File: config.mk
export PLATFORM = ihp-sg13g2
export DESIGN_NAME = par_engine_flat
export DESIGN_NICKNAME = d
export VERILOG_FILES = /design/src/rtl/par_engine_if.sv /design/src/rtl/par_engine.sv /design/src/flat_wrapper.sv
export SDC_FILE = /design/constraint.sdc
export NUM_CORES = 1
export LEC_CHECK = 0
export ABC_AREA = 0
export BUFFER_PORTS_ARGS = -buffer_cell sg13g2_buf_2
export CAP_MARGIN = 10
export CORE_AREA = 22 22 85 88
export CTS_BUF_LIST = sg13g2_buf_8
export DETAILED_ROUTE_END_ITERATION = 10
export DIE_AREA = 0 0 107 110
export GPL_TIMING_DRIVEN = 0
export PLACE_DENSITY = 0.58
export SLEW_MARGIN = 20
export SYNTH_ARGS = -nofsm -noshare
export SYNTH_HDL_FRONTEND = slang
export SYNTH_SLANG_ARGS = --single-unit
File: constraint.sdc
create_clock -name CLK -period 1 [get_ports CLK]
set_input_delay 0.05 -clock CLK [delete_from_list [all_inputs] [get_ports CLK]]
set_output_delay 0.05 -clock CLK [all_outputs]
set_load 0.01 [all_outputs]
File: src/rtl/par_engine_if.sv
// Bus interface for par_engine: TX word/parity signals and the RX sample
// stream with its check results. The engine uses the slave modport, the
// agent that drives frames and words uses the master modport.
// The Err_Cnt member exists only when PAR_ERR_CNT_EN is defined.
interface par_engine_if #(
  parameter int DATA_WIDTH = 8
);
  logic                  PAR_EN;
  logic [1:0]            PAR_TYP;
  logic                  Data_Valid;
  logic [DATA_WIDTH-1:0] P_DATA;
  logic                  PAR_bit;
  logic                  PAR_bit_vld;
  logic                  Rx_Start;
  logic                  Sample_Strb;
  logic                  Sampled_Bit;
  logic                  Chk_Done;
  logic                  Par_Err;
`ifdef PAR_ERR_CNT_EN
  logic [7:0]            Err_Cnt;
`endif

  modport master (
    output PAR_EN, PAR_TYP, Data_Valid, P_DATA, Rx_Start, Sample_Strb, Sampled_Bit,
    input  PAR_bit, PAR_bit_vld, Chk_Done, Par_Err
`ifdef PAR_ERR_CNT_EN
    , Err_Cnt
`endif
  );

  modport slave (
    input  PAR_EN, PAR_TYP, Data_Valid, P_DATA, Rx_Start, Sample_Strb, Sampled_Bit,
    output PAR_bit, PAR_bit_vld, Chk_Done, Par_Err
`ifdef PAR_ERR_CNT_EN
    , Err_Cnt
`endif
  );
endinterface

File: src/rtl/par_engine.sv
// par_engine: parametrised UART parity generator (TX) and checker (RX).
// TX registers the parity of a parallel word one cycle after Data_Valid.
// RX folds a serial LSB-first bitstream into a running XOR, one bit per
// Sample_Strb, and compares the received parity bit against it.
// Parity types: 00 even, 01 odd, 10 mark, 11 space.
// Optional build macro PAR_ERR_CNT_EN adds an 8-bit saturating Err_Cnt.
module par_engine #(
  parameter int DATA_WIDTH = 8
) (
  input  logic        CLK,
  input  logic        RST,
  par_engine_if.slave bus
);

  localparam int CNT_W = $clog2(DATA_WIDTH);
  localparam logic [CNT_W-1:0] LAST_BIT = CNT_W'(DATA_WIDTH - 1);

  typedef enum logic [1:0] {
    IDLE = 2'd0,
    DATA = 2'd1,
    PAR  = 2'd2
  } rx_state_t;

  // Parity for a given type, from the XOR-reduction of the data bits.
  function automatic logic par_fn(input logic xor_red, input logic [1:0] typ);
    logic p;
    case (typ)
      2'b00:   p = xor_red;
      2'b01:   p = ~xor_red;
      2'b10:   p = 1'b1;
      default: p = 1'b0;
    endcase
    return p;
  endfunction

  // ---------------------------------------------------------------- TX
  logic par_bit_p1;
  logic par_vld_p1;

  // TX result register: loads on Data_Valid, otherwise holds.
  always_ff @(posedge CLK) begin
    if (RST) begin
      par_bit_p1 <= 1'b0;
      par_vld_p1 <= 1'b0;
    end else if (bus.Data_Valid) begin
      if (bus.PAR_EN) begin
        par_bit_p1 <= par_fn(^bus.P_DATA, bus.PAR_TYP);
        par_vld_p1 <= 1'b1;
      end else begin
        par_bit_p1 <= 1'b0;
        par_vld_p1 <= 1'b0;
      end
    end
  end

  assign bus.PAR_bit     = par_bit_p1;
  assign bus.PAR_bit_vld = par_vld_p1;

  // ---------------------------------------------------------------- RX
  rx_state_t        state_q, state_d;
  logic             acc_q, acc_d;
  logic [CNT_W-1:0] cnt_q, cnt_d;
  logic             en_q, en_d;
  logic [1:0]       typ_q, typ_d;
  logic             done_d, err_d;
  logic             chk_done_p1;
  logic             par_err_p1;

  // RX state, accumulator, counter, latched frame mode and result pulses.
  always_ff @(posedge CLK) begin
    if (RST) begin
      state_q     <= IDLE;
      acc_q       <= 1'b0;
      cnt_q       <= '0;
      en_q        <= 1'b0;
      typ_q       <= 2'b00;
      chk_done_p1 <= 1'b0;
      par_err_p1  <= 1'b0;
    end else begin
      state_q     <= state_d;
      acc_q       <= acc_d;
      cnt_q       <= cnt_d;
      en_q        <= en_d;
      typ_q       <= typ_d;
      chk_done_p1 <= done_d;
      par_err_p1  <= err_d;
    end
  end

  // RX next-state: Rx_Start wins over a same-cycle strobe and aborts any
  // frame in flight; the frame mode is frozen at start.
  always_comb begin
    state_d = state_q;
    acc_d   = acc_q;
    cnt_d   = cnt_q;
    en_d    = en_q;
    typ_d   = typ_q;
    done_d  = 1'b0;
    err_d   = 1'b0;
    if (bus.Rx_Start) begin
      state_d = DATA;
      acc_d   = 1'b0;
      cnt_d   = '0;
      en_d    = bus.PAR_EN;
      typ_d   = bus.PAR_TYP;
    end else if (bus.Sample_Strb) begin
      case (state_q)
        DATA: begin
          acc_d = acc_q ^ bus.Sampled_Bit;
          cnt_d = cnt_q + 1'b1;
          if (cnt_q == LAST_BIT) begin
            cnt_d = '0;
            if (en_q) begin
              state_d = PAR;
            end else begin
              state_d = IDLE;
              done_d  = 1'b1;
            end
          end
        end
        PAR: begin
          state_d = IDLE;
          done_d  = 1'b1;
          err_d   = (bus.Sampled_Bit != par_fn(acc_q, typ_q));
        end
        default: ;
      endcase
    end
  end

  assign bus.Chk_Done = chk_done_p1;
  assign bus.Par_Err  = par_err_p1;

`ifdef PAR_ERR_CNT_EN
  logic [7:0] err_cnt_q;

  // Saturating count of parity errors; only RST clears it.
  always_ff @(posedge CLK) begin
    if (RST) begin
      err_cnt_q <= 8'd0;
    end else if (err_d && (err_cnt_q != 8'hFF)) begin
      err_cnt_q <= err_cnt_q + 8'd1;
    end
  end

  assign bus.Err_Cnt = err_cnt_q;
`endif

endmodule

File: src/flat_wrapper.sv
// flat-port wrapper written by rule: the top's interface ports become plain ports
module par_engine_flat 
#(
  parameter int DATA_WIDTH = 8
)
  (CLK, RST, bus_PAR_EN, bus_PAR_TYP, bus_Data_Valid, bus_P_DATA, bus_Rx_Start, bus_Sample_Strb, bus_Sampled_Bit, bus_PAR_bit, bus_PAR_bit_vld, bus_Chk_Done, bus_Par_Err);
  par_engine_if #(.DATA_WIDTH(DATA_WIDTH)) bus_i ();
  input  logic CLK;
  input  logic RST;
  input wire logic [$bits(bus_i.PAR_EN)-1:0] bus_PAR_EN;
  input wire logic [$bits(bus_i.PAR_TYP)-1:0] bus_PAR_TYP;
  input wire logic [$bits(bus_i.Data_Valid)-1:0] bus_Data_Valid;
  input wire logic [$bits(bus_i.P_DATA)-1:0] bus_P_DATA;
  input wire logic [$bits(bus_i.Rx_Start)-1:0] bus_Rx_Start;
  input wire logic [$bits(bus_i.Sample_Strb)-1:0] bus_Sample_Strb;
  input wire logic [$bits(bus_i.Sampled_Bit)-1:0] bus_Sampled_Bit;
  output wire logic [$bits(bus_i.PAR_bit)-1:0] bus_PAR_bit;
  output wire logic [$bits(bus_i.PAR_bit_vld)-1:0] bus_PAR_bit_vld;
  output wire logic [$bits(bus_i.Chk_Done)-1:0] bus_Chk_Done;
  output wire logic [$bits(bus_i.Par_Err)-1:0] bus_Par_Err;
  assign bus_i.PAR_EN = bus_PAR_EN;
  assign bus_i.PAR_TYP = bus_PAR_TYP;
  assign bus_i.Data_Valid = bus_Data_Valid;
  assign bus_i.P_DATA = bus_P_DATA;
  assign bus_i.Rx_Start = bus_Rx_Start;
  assign bus_i.Sample_Strb = bus_Sample_Strb;
  assign bus_i.Sampled_Bit = bus_Sampled_Bit;
  assign bus_PAR_bit = bus_i.PAR_bit;
  assign bus_PAR_bit_vld = bus_i.PAR_bit_vld;
  assign bus_Chk_Done = bus_i.Chk_Done;
  assign bus_Par_Err = bus_i.Par_Err;
  par_engine #(.DATA_WIDTH(DATA_WIDTH)) u_core (.CLK(CLK), .RST(RST), .bus(bus_i));
endmodule
==> impl_metrics.env, run 1 <==
export IMPL_status="finished, final reports clean"
export IMPL_p_switching_mw=0.176
export IMPL_vias_per_cell=4.71
export IMPL_regMostFlops="u_core.cnt_q"
export IMPL_initialDrtViolationCount=11
export IMPL_fin_crit_ps=877
export IMPL_avgSynthCellArea_um2=16.6
export IMPL_post_synth_top_count_cell="dfrbpq_1"
export IMPL_setup_viol=0
export IMPL_switching_share=0.150
export IMPL_cp_arrival_ps=880
export IMPL_fin_total_pwr_mw=1.17
export IMPL_cts_resized=0
export IMPL_combPwrFrac=0.087
export IMPL_synth_comb_area_leader="simple AND/OR/NAND/NOR gates"
export IMPL_drive_above_1_share=0.207
export IMPL_cts_setup_buffers=0
export IMPL_rows=17
export IMPL_fin_worst_skew_ps=1.50
export IMPL_clk_path_buf_depth=2
export IMPL_p_leak_nw=159
export IMPL_synth_top_area_share=0.518
export IMPL_worstSetupPathType="flop to flop"
export IMPL_ios=21
export IMPL_antenna_cells=0
export IMPL_largest_reg_flops=3
export IMPL_synth_top_area_cell="dfrbpq_1"
export IMPL_crit_fanout=4
export IMPL_io_buffer_count=20
export IMPL_max_slew_margin_rel=0.899
export IMPL_nNetsFinal=129
export IMPL_grt_usage=0.0261
export IMPL_gp_congestion=0.525
export IMPL_max_freq_ghz=1.14
export IMPL_drv_slew=0
export IMPL_grt_first_pass_wirelength_mm=3.20
export IMPL_fp_dieArea_mm2=0.0118
export IMPL_synth_cell_area_mm2=0.00123
export IMPL_htree_levels=1
export IMPL_dp_hpwl_mm=1.74
export IMPL_num_vias=523
export IMPL_cts_hold_buf=0
export IMPL_routed_wl_mm=2.07
export IMPL_cp_end_kind="flop"
export IMPL_startpoint_type="flop"
export IMPL_grt_pass1_vias=572
export IMPL_synthCells=74
export IMPL_seqCellArea_um2=637
export IMPL_drc=0
export IMPL_min_period_over_period=0.877
export IMPL_insertion_delay_ps=130
export IMPL_muxShareOfSynthArea=0
export IMPL_synth_commonest_cells="13 x dfrbpq_1, 12 x nand2_1, 11 x xnor2_1, 7 x a21oi_1, 6 x inv_1"
export IMPL_tightest_slew_ps=253
export IMPL_taps=0
export IMPL_multi_input_area_um2=552
export IMPL_start_util=0.304
export IMPL_ys_seq_area_frac=0.518
export IMPL_drtAntennaViolNets=0
export IMPL_cts_tree="built"
export IMPL_final_setup_tns_ps=0
export IMPL_overflow=0
export IMPL_hold_path_class="input port to flop"
export IMPL_cts_buffers=3
export IMPL_drt_pass1_iter_count=3
export IMPL_clockRootBuffer="buf_8"
export IMPL_area_delta_synth_final_pct=28.7
export IMPL_synth_xor_area_share=0.154
export IMPL_cts_sinks=13
export IMPL_dieWidth_um=107
export IMPL_fin_cells=111
export IMPL_required_ps=1000
export IMPL_rsz0062_at_grt="false"
export IMPL_seqPwrFrac=0.622
export IMPL_ys_seq_elements=13
export IMPL_dp_cells=107
export IMPL_antenna_found_initial=0
export IMPL_synthSimpleGateAreaFrac=0.229
export IMPL_synthTopCellsByArea="dfrbpq_1 52%, xnor2_1 13%, nand2_1 7.1%, a21oi_1 5.2%, nor2_1 3.0%"
export IMPL_drv_fanout=0
export IMPL_clkPwrFrac=0.291
export IMPL_hold_violations=0
export IMPL_synth_compound_area_frac=0.0665
export IMPL_fill_cells=266
export IMPL_core_area_mm2=0.00404
export IMPL_p_int_mw=0.998
export IMPL_die_h_um=110
export IMPL_clk_pin_slew_ps=30
export IMPL_grt_max_degree=9
export IMPL_powerDensity_mw_per_mm2=743
export IMPL_synthFlopType="dfrbpq_1"
export IMPL_holdWs_ps=49.0
export IMPL_yosysWarningCount=1
export IMPL_largestRegisters="u_core.cnt_q (3), u_core.state_q (2), u_core.typ_q (2)"
export IMPL_cap_violations=0
export IMPL_synth_cell_type_count=19
export IMPL_wl_per_cell_um=18.7
export IMPL_vdd_ir_drop_max_mv=5.38
critical path, cell delays in order, from the launching register on:
cell,delay [ps]
dfrbpq_1,190
nand3b_1,180
nor2_1,130
nand2_1,90
xor2_1,100
nor2b_1,60
layer usage:
layer,track usage,wire [µm],share of wire
Metal5,0,0,0
Metal3,0.0503,1160,0.56
Metal4,0,1,0.00048
Metal2,0.0539,907,0.44
cell type report:
cell class                 count  share of cell area
sequential                    13               0.403
clock buffer                   3              0.0448
clock inverter                 1             0.00344
inverter                       6              0.0207
timing repair buffer          21               0.119
multi-input combinational     54               0.349
tie                           13              0.0597
per-stage QoR:
stage / util / worst slack [ps] / instance area (µm²)
after detailed placement: 0.372 / 115 / 1500
after global placement: 0.370 / 155 / 1500
after floorplan: - / 227 / 1320
after CTS: 0.391 / 105 / 1580
after global routing: 0.391 / 35.8 / 1580
final: 0.391 / 123 / 1580
logic make-up after synthesis:
| group | Yosys count |
|---|---|
| buffers and inverters | 6 |
| and+or+nand+nor | 32 |
| AOI/OAI and AO/OA | 9 |
| xor gates and xnor gates | 13 |
| DFF | 13 |
| other | 1 |
worst paths after layout:
kind                                       start  cells past startpoint                           end  slack (ps)
setup reg to reg  u_core.state_q[1]$_SDFFE_PP0P_                      5  u_core.cnt_q[2]$_SDFFE_PP0P_         120
hold / removal                               RST                      2  u_core.typ_q[0]$_SDFFE_PP0P_          50
hold reg to reg     u_core.typ_q[1]$_SDFFE_PP0P_                      2  u_core.typ_q[1]$_SDFFE_PP0P_         310
setup / recovery  u_core.state_q[1]$_SDFFE_PP0P_                      5  u_core.cnt_q[2]$_SDFFE_PP0P_         120
cell usage in the layout, fill, tap and decap left out:
| cell | instances |
|---|---|
| buf_2 | 20 |
| o21ai_1 | 2 |
| buf_8 | 3 |
| nor2b_1 | 1 |
| nand3_1 | 1 |
| nor3_1 | 2 |
| nand3b_1 | 2 |
| nor2_1 | 5 |
| and3_1 | 1 |
| nand2b_1 | 1 |
| nor4_1 | 1 |
| or4_1 | 1 |
| xnor2_1 | 11 |
| a21oi_1 | 7 |
| dfrbpq_1 | 13 |
| and2_1 | 3 |
| inv_1 | 7 |
| buf_1 | 1 |
| xor2_1 | 2 |
| tiehi | 13 |
| nand4_1 | 2 |
| nand2_1 | 12 |
power groups by stage:
stage                     clock network (mW)  registers [mW]  logic, mW
after floorplan                            0           0.736     0.0583
after global placement                     0           0.737     0.0990
after detailed placement                   0           0.737      0.102
after CTS                              0.356           0.731      0.103
after global routing                   0.372           0.732      0.112
final                                  0.342           0.731      0.102
(Power assumes the default switching activity.)
==> run 2: changes to the inputs <==
--- a/config.mk
+++ b/config.mk
@@ -5,7 +5,7 @@
 export SDC_FILE = /design/constraint.sdc
 export NUM_CORES = 1
 export LEC_CHECK = 0
-export ABC_AREA = 0
+export ABC_AREA = 1
 export BUFFER_PORTS_ARGS = -buffer_cell sg13g2_buf_2
 export CAP_MARGIN = 10
 export CORE_AREA = 22 22 85 88
@@ -13,7 +13,7 @@
 export DETAILED_ROUTE_END_ITERATION = 10
 export DIE_AREA = 0 0 107 110
 export GPL_TIMING_DRIVEN = 0
-export PLACE_DENSITY = 0.58
+export PLACE_DENSITY = 0.59
 export SLEW_MARGIN = 20
 export SYNTH_ARGS = -nofsm -noshare
 export SYNTH_HDL_FRONTEND = slang
==> impl_metrics.env, run 2 <==
export IMPL_grt_first_pass_wirelength_mm=3.53
export IMPL_largestRegisters="u_core.cnt_q (3), u_core.state_q (2), u_core.typ_q (2)"
export IMPL_avgSynthCellArea_um2=15.3
export IMPL_drive_above_1_share=0.242
export IMPL_antenna_found_initial=0
export IMPL_ys_seq_elements=13
export IMPL_drc=0
export IMPL_hold_path_class="input port to flop"
export IMPL_wl_metal3_mm=1.03
export IMPL_drv_fanout=0
export IMPL_timing_critical_path_cells="inv_2, nand2_2, nor2_2, nor2_1, inv_1, o21ai_1, a21oi_1, nor3_2"
export IMPL_grt_max_degree=9
export IMPL_fin_crit_ps=899
export IMPL_drt_metal2_wl_mm=1.09
export IMPL_cts_sinks=13
export IMPL_cp_end_kind="flop"
export IMPL_p_int_mw=1.00
export IMPL_ys_seq_area_frac=0.496
export IMPL_dp_hpwl_mm=1.84
export IMPL_vdd_ir_drop_max_mv=3.93
export IMPL_p_switching_mw=0.181
export IMPL_clk_pin_slew_ps=30
export IMPL_regMostFlops="u_core.cnt_q"
export IMPL_cp_arrival_ps=910
export IMPL_area_delta_synth_final_pct=26.8
export IMPL_cap_violations=0
export IMPL_synthTopCellsByArea="dfrbpq_1 50%, xnor2_1 7.9%, a21oi_1 7.1%, o21ai_1 4.9%, inv_1 4.7%"
export IMPL_worstSetupPathType="flop to flop"
export IMPL_routed_top_layer="Metal4"
export IMPL_status="finished, final reports clean"
export IMPL_combPwrFrac=0.094
export IMPL_tightest_slew_ps=169
export IMPL_cts_resized=0
export IMPL_clk_path_buf_depth=2
export IMPL_vias_per_cell=5.02
export IMPL_cts_buffers=3
export IMPL_fp_dieArea_mm2=0.0118
export IMPL_nNetsFinal=138
export IMPL_critical_path_max_stage_delay_ps=200
export IMPL_clockRootBuffer="buf_8"
export IMPL_start_util=0.318
export IMPL_cts_hold_buf=0
export IMPL_fill_cells=261
export IMPL_overflow=0
export IMPL_synthCells=84
export IMPL_htree_levels=1
export IMPL_synth_cell_area_mm2=0.00128
export IMPL_synth_commonest_cells="13 x dfrbpq_1, 11 x inv_1, 10 x a21oi_1, 8 x nand2_1"
export IMPL_yosysWarningCount=1
export IMPL_die_h_um=110
export IMPL_dieWidth_um=107
export IMPL_max_slew_margin_rel=0.933
export IMPL_setup_viol=0
export IMPL_gp_congestion=0.527
export IMPL_core_area_mm2=0.00404
export IMPL_seqPwrFrac=0.620
export IMPL_layout_commonest_cell="buf_2"
export IMPL_drtAntennaViolNets=0
export IMPL_synthFlopType="dfrbpq_1"
export IMPL_startpoint_type="flop"
export IMPL_required_ps=1010
export IMPL_drt_pass1_iter_count=4
export IMPL_p_leak_nw=157
export IMPL_max_freq_ghz=1.11
export IMPL_final_setup_tns_ps=0
export IMPL_ios=21
export IMPL_powerDensity_mw_per_mm2=725
export IMPL_num_vias=602
export IMPL_min_period_over_period=0.899
export IMPL_fin_worst_skew_ps=1.40
export IMPL_insertion_delay_ps=120
export IMPL_cts_setup_buffers=0
export IMPL_routed_wl_mm=2.13
export IMPL_drv_slew=0
export IMPL_hold_violations=0
export IMPL_seqCellArea_um2=637
export IMPL_rows=17
export IMPL_synth_cell_type_count=21
export IMPL_wl_per_cell_um=17.8
export IMPL_synth_top_area_share=0.496
export IMPL_switching_share=0.153
export IMPL_grt_usage=0.0282
export IMPL_rsz0062_at_grt="false"
export IMPL_critical_path_slowest_cell="dfrbpq_1"
export IMPL_largest_reg_flops=3
export IMPL_crit_fanout=5
export IMPL_final_util=0.403
export IMPL_taps=0
export IMPL_io_buffer_count=20
export IMPL_synth_top_area_cell="dfrbpq_1"
export IMPL_clkPwrFrac=0.286
export IMPL_multi_input_area_um2=573
export IMPL_antenna_cells=0
export IMPL_final_cell_mix="20 x buf_2, 13 x dfrbpq_1, 13 x tiehi, 12 x inv_1, 10 x a21oi_1"
export IMPL_initialDrtViolationCount=16
export IMPL_route_metal4_wl_um=10
export IMPL_grt_pass1_vias=617
export IMPL_post_synth_top_count_cell="dfrbpq_1"
export IMPL_cts_tree="built"
==> run 2: path summary, 6_finish.rpt <==
check / slack [ps] / depth (start not counted) / endpoint / start
setup / recovery: 100 / 8 / u_core.state_q[1]$_SDFFE_PP0P_ / u_core.state_q[1]$_SDFFE_PP0P_
hold / removal: 80 / 2 / u_core.bus.PAR_bit_vld$_SDFFE_PP0P_ / RST
setup reg to reg: 100 / 8 / u_core.state_q[1]$_SDFFE_PP0P_ / u_core.state_q[1]$_SDFFE_PP0P_
hold reg to reg: 300 / 2 / u_core.acc_q$_SDFFE_PP0P_ / u_core.acc_q$_SDFFE_PP0P_
==> run 2: cell type report <==
class                      instances  area share
clock inverter                     1     0.00334
multi-input combinational         58       0.352
inverter                          12      0.0412
timing repair buffer              20       0.111
sequential                        13       0.391
clock buffer                       3      0.0434
tie                               13      0.0579
==> run 2: cells by family after synthesis <==
family,Yosys count,synth area share
compound gates,18,0.129
other cells,1,0.00565
flops,13,0.496
simple gates,31,0.216
buf+inv,12,0.0523
xor+xnor,9,0.102
==> run 2: power by group through the flow <==
stage	clock network (mW)	logic, mW	registers (mW)
2_1_floorplan	0	0.0685	0.737
3_3_place_gp	0	0.107	0.738
3_5_place_dp	0	0.111	0.739
4_1_cts	0.350	0.111	0.732
5_1_grt	0.368	0.127	0.733
6_report	0.338	0.112	0.732
==> run 2: worst max-delay path: cells and delay by family (launching register included) <==
family	cells	cell delay [ps]
compound gates	2	190
flops	1	200
buf+inv	2	80
simple gates	4	300
==> run 2: stage by stage <==
step                      hold WS [ps]  setup WS (ps)  cell area, µm²  cells  power [mW]
after floorplan                    103            228            1370     96       0.806
after global placement             200            153            1550    116       0.845
after detailed placement           206            110            1550    116       0.849
after CTS                         71.9           99.8            1630    120        1.19
after global routing              77.2           18.7            1630    120        1.23
final                             75.3            101            1630    120        1.18
==> run 2: layer usage <==
layer / global-route usage / up-vias
Metal3: 0.0506 / 4
Metal5: 0 / -
Metal1: - / 343
Metal4: 0 / 0
Metal2: 0.0633 / 255
==> run 3: changes to the inputs <==
--- a/config.mk
+++ b/config.mk
@@ -13,7 +13,7 @@
 export DETAILED_ROUTE_END_ITERATION = 10
 export DIE_AREA = 0 0 107 110
 export GPL_TIMING_DRIVEN = 0
-export PLACE_DENSITY = 0.59
+export PLACE_DENSITY = 0.61
 export SLEW_MARGIN = 20
 export SYNTH_ARGS = -nofsm -noshare
 export SYNTH_HDL_FRONTEND = slang
==> constraint.sdc (replaced) <==
create_clock -name CLK -period 0.81 [get_ports CLK]
set_input_delay 0.0405 -clock CLK [delete_from_list [all_inputs] [get_ports CLK]]
set_output_delay 0.0405 -clock CLK [all_outputs]
set_load 0.01 [all_outputs]
==> impl_metrics.env, run 3 (same netlist as run 2, synthesis figures left out) <==
export IMPL_required_ps=810
export IMPL_start_util=0.318
export IMPL_cts_buffers=3
export IMPL_num_vias=619
export IMPL_overflow=0
export IMPL_clk_path_buf_depth=2
export IMPL_fin_worst_skew_ps=1.37
export IMPL_setup_viol=5
export IMPL_grt_max_degree=9
export IMPL_startpoint_type="flop"
export IMPL_cap_violations=0
export IMPL_rsz0062_at_grt="true"
export IMPL_ios=21
export IMPL_grt_first_pass_wirelength_mm=3.86
export IMPL_vias_per_cell=4.80
export IMPL_fill_cells=267
export IMPL_nNetsFinal=147
export IMPL_cp_arrival_ps=860
export IMPL_critical_path_max_stage_delay_ps=200
export IMPL_drt_metal2_wl_mm=1.25
export IMPL_clk_pin_slew_ps=30
export IMPL_max_slew_margin_rel=0.934
export IMPL_vdd_ir_drop_max_mv=3.29
export IMPL_cp_end_kind="flop"
export IMPL_max_freq_ghz=1.17
export IMPL_die_h_um=110
export IMPL_wl_per_cell_um=18.3
export IMPL_taps=0
export IMPL_holdWs_ps=60.3
export IMPL_hold_path_class="input port to flop"
export IMPL_largest_reg_flops=3
export IMPL_clockRootBuffer="buf_8"
export IMPL_antenna_cells=0
export IMPL_cts_hold_buf=0
export IMPL_final_setup_tns_ps=-177
export IMPL_multi_input_area_um2=599
export IMPL_drtAntennaViolNets=0
export IMPL_dp_cells=116
export IMPL_route_metal4_wl_um=51
export IMPL_insertion_delay_ps=130
export IMPL_htree_levels=1
export IMPL_worstSetupPathType="flop to flop"
export IMPL_powerDensity_mw_per_mm2=858
export IMPL_drt_pass1_iter_count=4
export IMPL_drv_slew=0
export IMPL_final_cell_mix="22 x buf_2, 13 x tiehi, 12 x inv_1, 11 x dfrbpq_1, 9 x a21oi_1"
export IMPL_status="finished, violations left"
export IMPL_initialDrtViolationCount=25
export IMPL_critical_path_slowest_cell="dfrbpq_2"
export IMPL_timing_critical_path_cells="inv_2, nand2_2, nor2_2, and2_2, buf_2, o21ai_1, nor2b_1"
export IMPL_drv_fanout=0
export IMPL_antenna_found_initial=0
export IMPL_wl_metal3_mm=1.05
export IMPL_grt_pass1_vias=670
export IMPL_path_buf_inv=2
export IMPL_io_buffer_count=20
export IMPL_grt_usage=0.0310
export IMPL_drc=0
export IMPL_area_delta_synth_final_pct=34.5
export IMPL_fin_crit_ps=858
export IMPL_regMostFlops="u_core.cnt_q"
export IMPL_hold_violations=0
export IMPL_fp_dieArea_mm2=0.0118
export IMPL_routed_wl_mm=2.36
export IMPL_layout_commonest_cell="buf_2"
export IMPL_cp_top_family="simple AND/OR/NAND/NOR gates"
export IMPL_fin_total_pwr_mw=1.48
export IMPL_seqCellArea_um2=640
export IMPL_violations="negative setup slack"
export IMPL_rows=17
export IMPL_dp_hpwl_mm=1.90
export IMPL_core_area_mm2=0.00404
export IMPL_dieWidth_um=107
export IMPL_largestRegisters="u_core.cnt_q (3), u_core.state_q (2), u_core.typ_q (2)"
export IMPL_gp_congestion=0.525
export IMPL_tightest_slew_ps=166
export IMPL_cts_tree="built"
export IMPL_worst_slack_ps=-48.4
export IMPL_min_period_over_period=1.06
export IMPL_crit_fanout=4
export IMPL_fin_cells=129
export IMPL_drive_above_1_share=0.302
export IMPL_cts_sinks=13
export IMPL_p_leak_nw=149
## run 3: changes by cell type in the layout (fill, tap and decap cells not counted), moves of 2 or more
cell      change
buf_1         +7
buf_2         +2
dfrbpq_1      -2
dfrbpq_2      +2
nor2_1        -2
nor2_2        +2
## run 3: what timing repair did
| action | CTS | global route |
|---|---|---|
| pin swaps | 5 | 7 |
| endpoints found under the setup margin | 4 | 5 |
| gates resized for setup | 4 | 6 |
| setup buffers | 3 | 6 |
| cloned | 0 | 0 |
## run 3: path summary, 6_finish.rpt
path                                              end                                start  cells after the start  slack (ps)
setup / recovery         u_core.cnt_q[1]$_SDFFE_PP0P_       u_core.state_q[1]$_SDFFE_PP0P_                      7         -50
hold / removal         u_core.state_q[0]$_SDFFE_PP0P_                                  RST                      2          60
setup reg to reg         u_core.cnt_q[1]$_SDFFE_PP0P_       u_core.state_q[1]$_SDFFE_PP0P_                      7         -50
hold reg to reg   u_core.bus.PAR_bit_vld$_SDFFE_PP0P_  u_core.bus.PAR_bit_vld$_SDFFE_PP0P_                      2         300
## run 3: worst reg2reg max path: stages, from the launching register on
cell,delay (ps)
dfrbpq_2,200
inv_2,40
nand2_2,50
nor2_2,110
and2_2,140
buf_2,80
o21ai_1,50
nor2b_1,60
## run 3: per-stage QoR
step           setup WS [ps]   util  cell area [µm²]
3_3_place_gp           -35.0  0.384             1550
3_5_place_dp           -87.0  0.384             1550
6_report               -48.4  0.427             1730
2_1_floorplan           37.6      -             1370
4_1_cts                -53.9  0.411             1660
5_1_grt                 -111  0.427             1730
## run 3: layout make-up
cell class	count	area share
timing repair buffer	29	0.145
inverter	12	0.0389
multi-input combinational	58	0.347
clock inverter	1	0.00315
tie	13	0.0546
clock buffer	3	0.0410
sequential	13	0.371
## run 3: metal layers
| layer | global-route usage | vias up | share of wire |
|---|---|---|---|
| Metal1 | - | 358 | - |
| Metal2 | 0.0756 | 250 | 0.53 |
| Metal3 | 0.0510 | 11 | 0.45 |
| Metal4 | 0 | 0 | 0.022 |
| Metal5 | 0 | - | 0 |
## run 3: report_power, final
group	switching, mW	total [mW]	internal [mW]
clock	0.150	0.427	0.277
sequential	0.00956	0.906	0.896
combinational	0.0797	0.150	0.0705
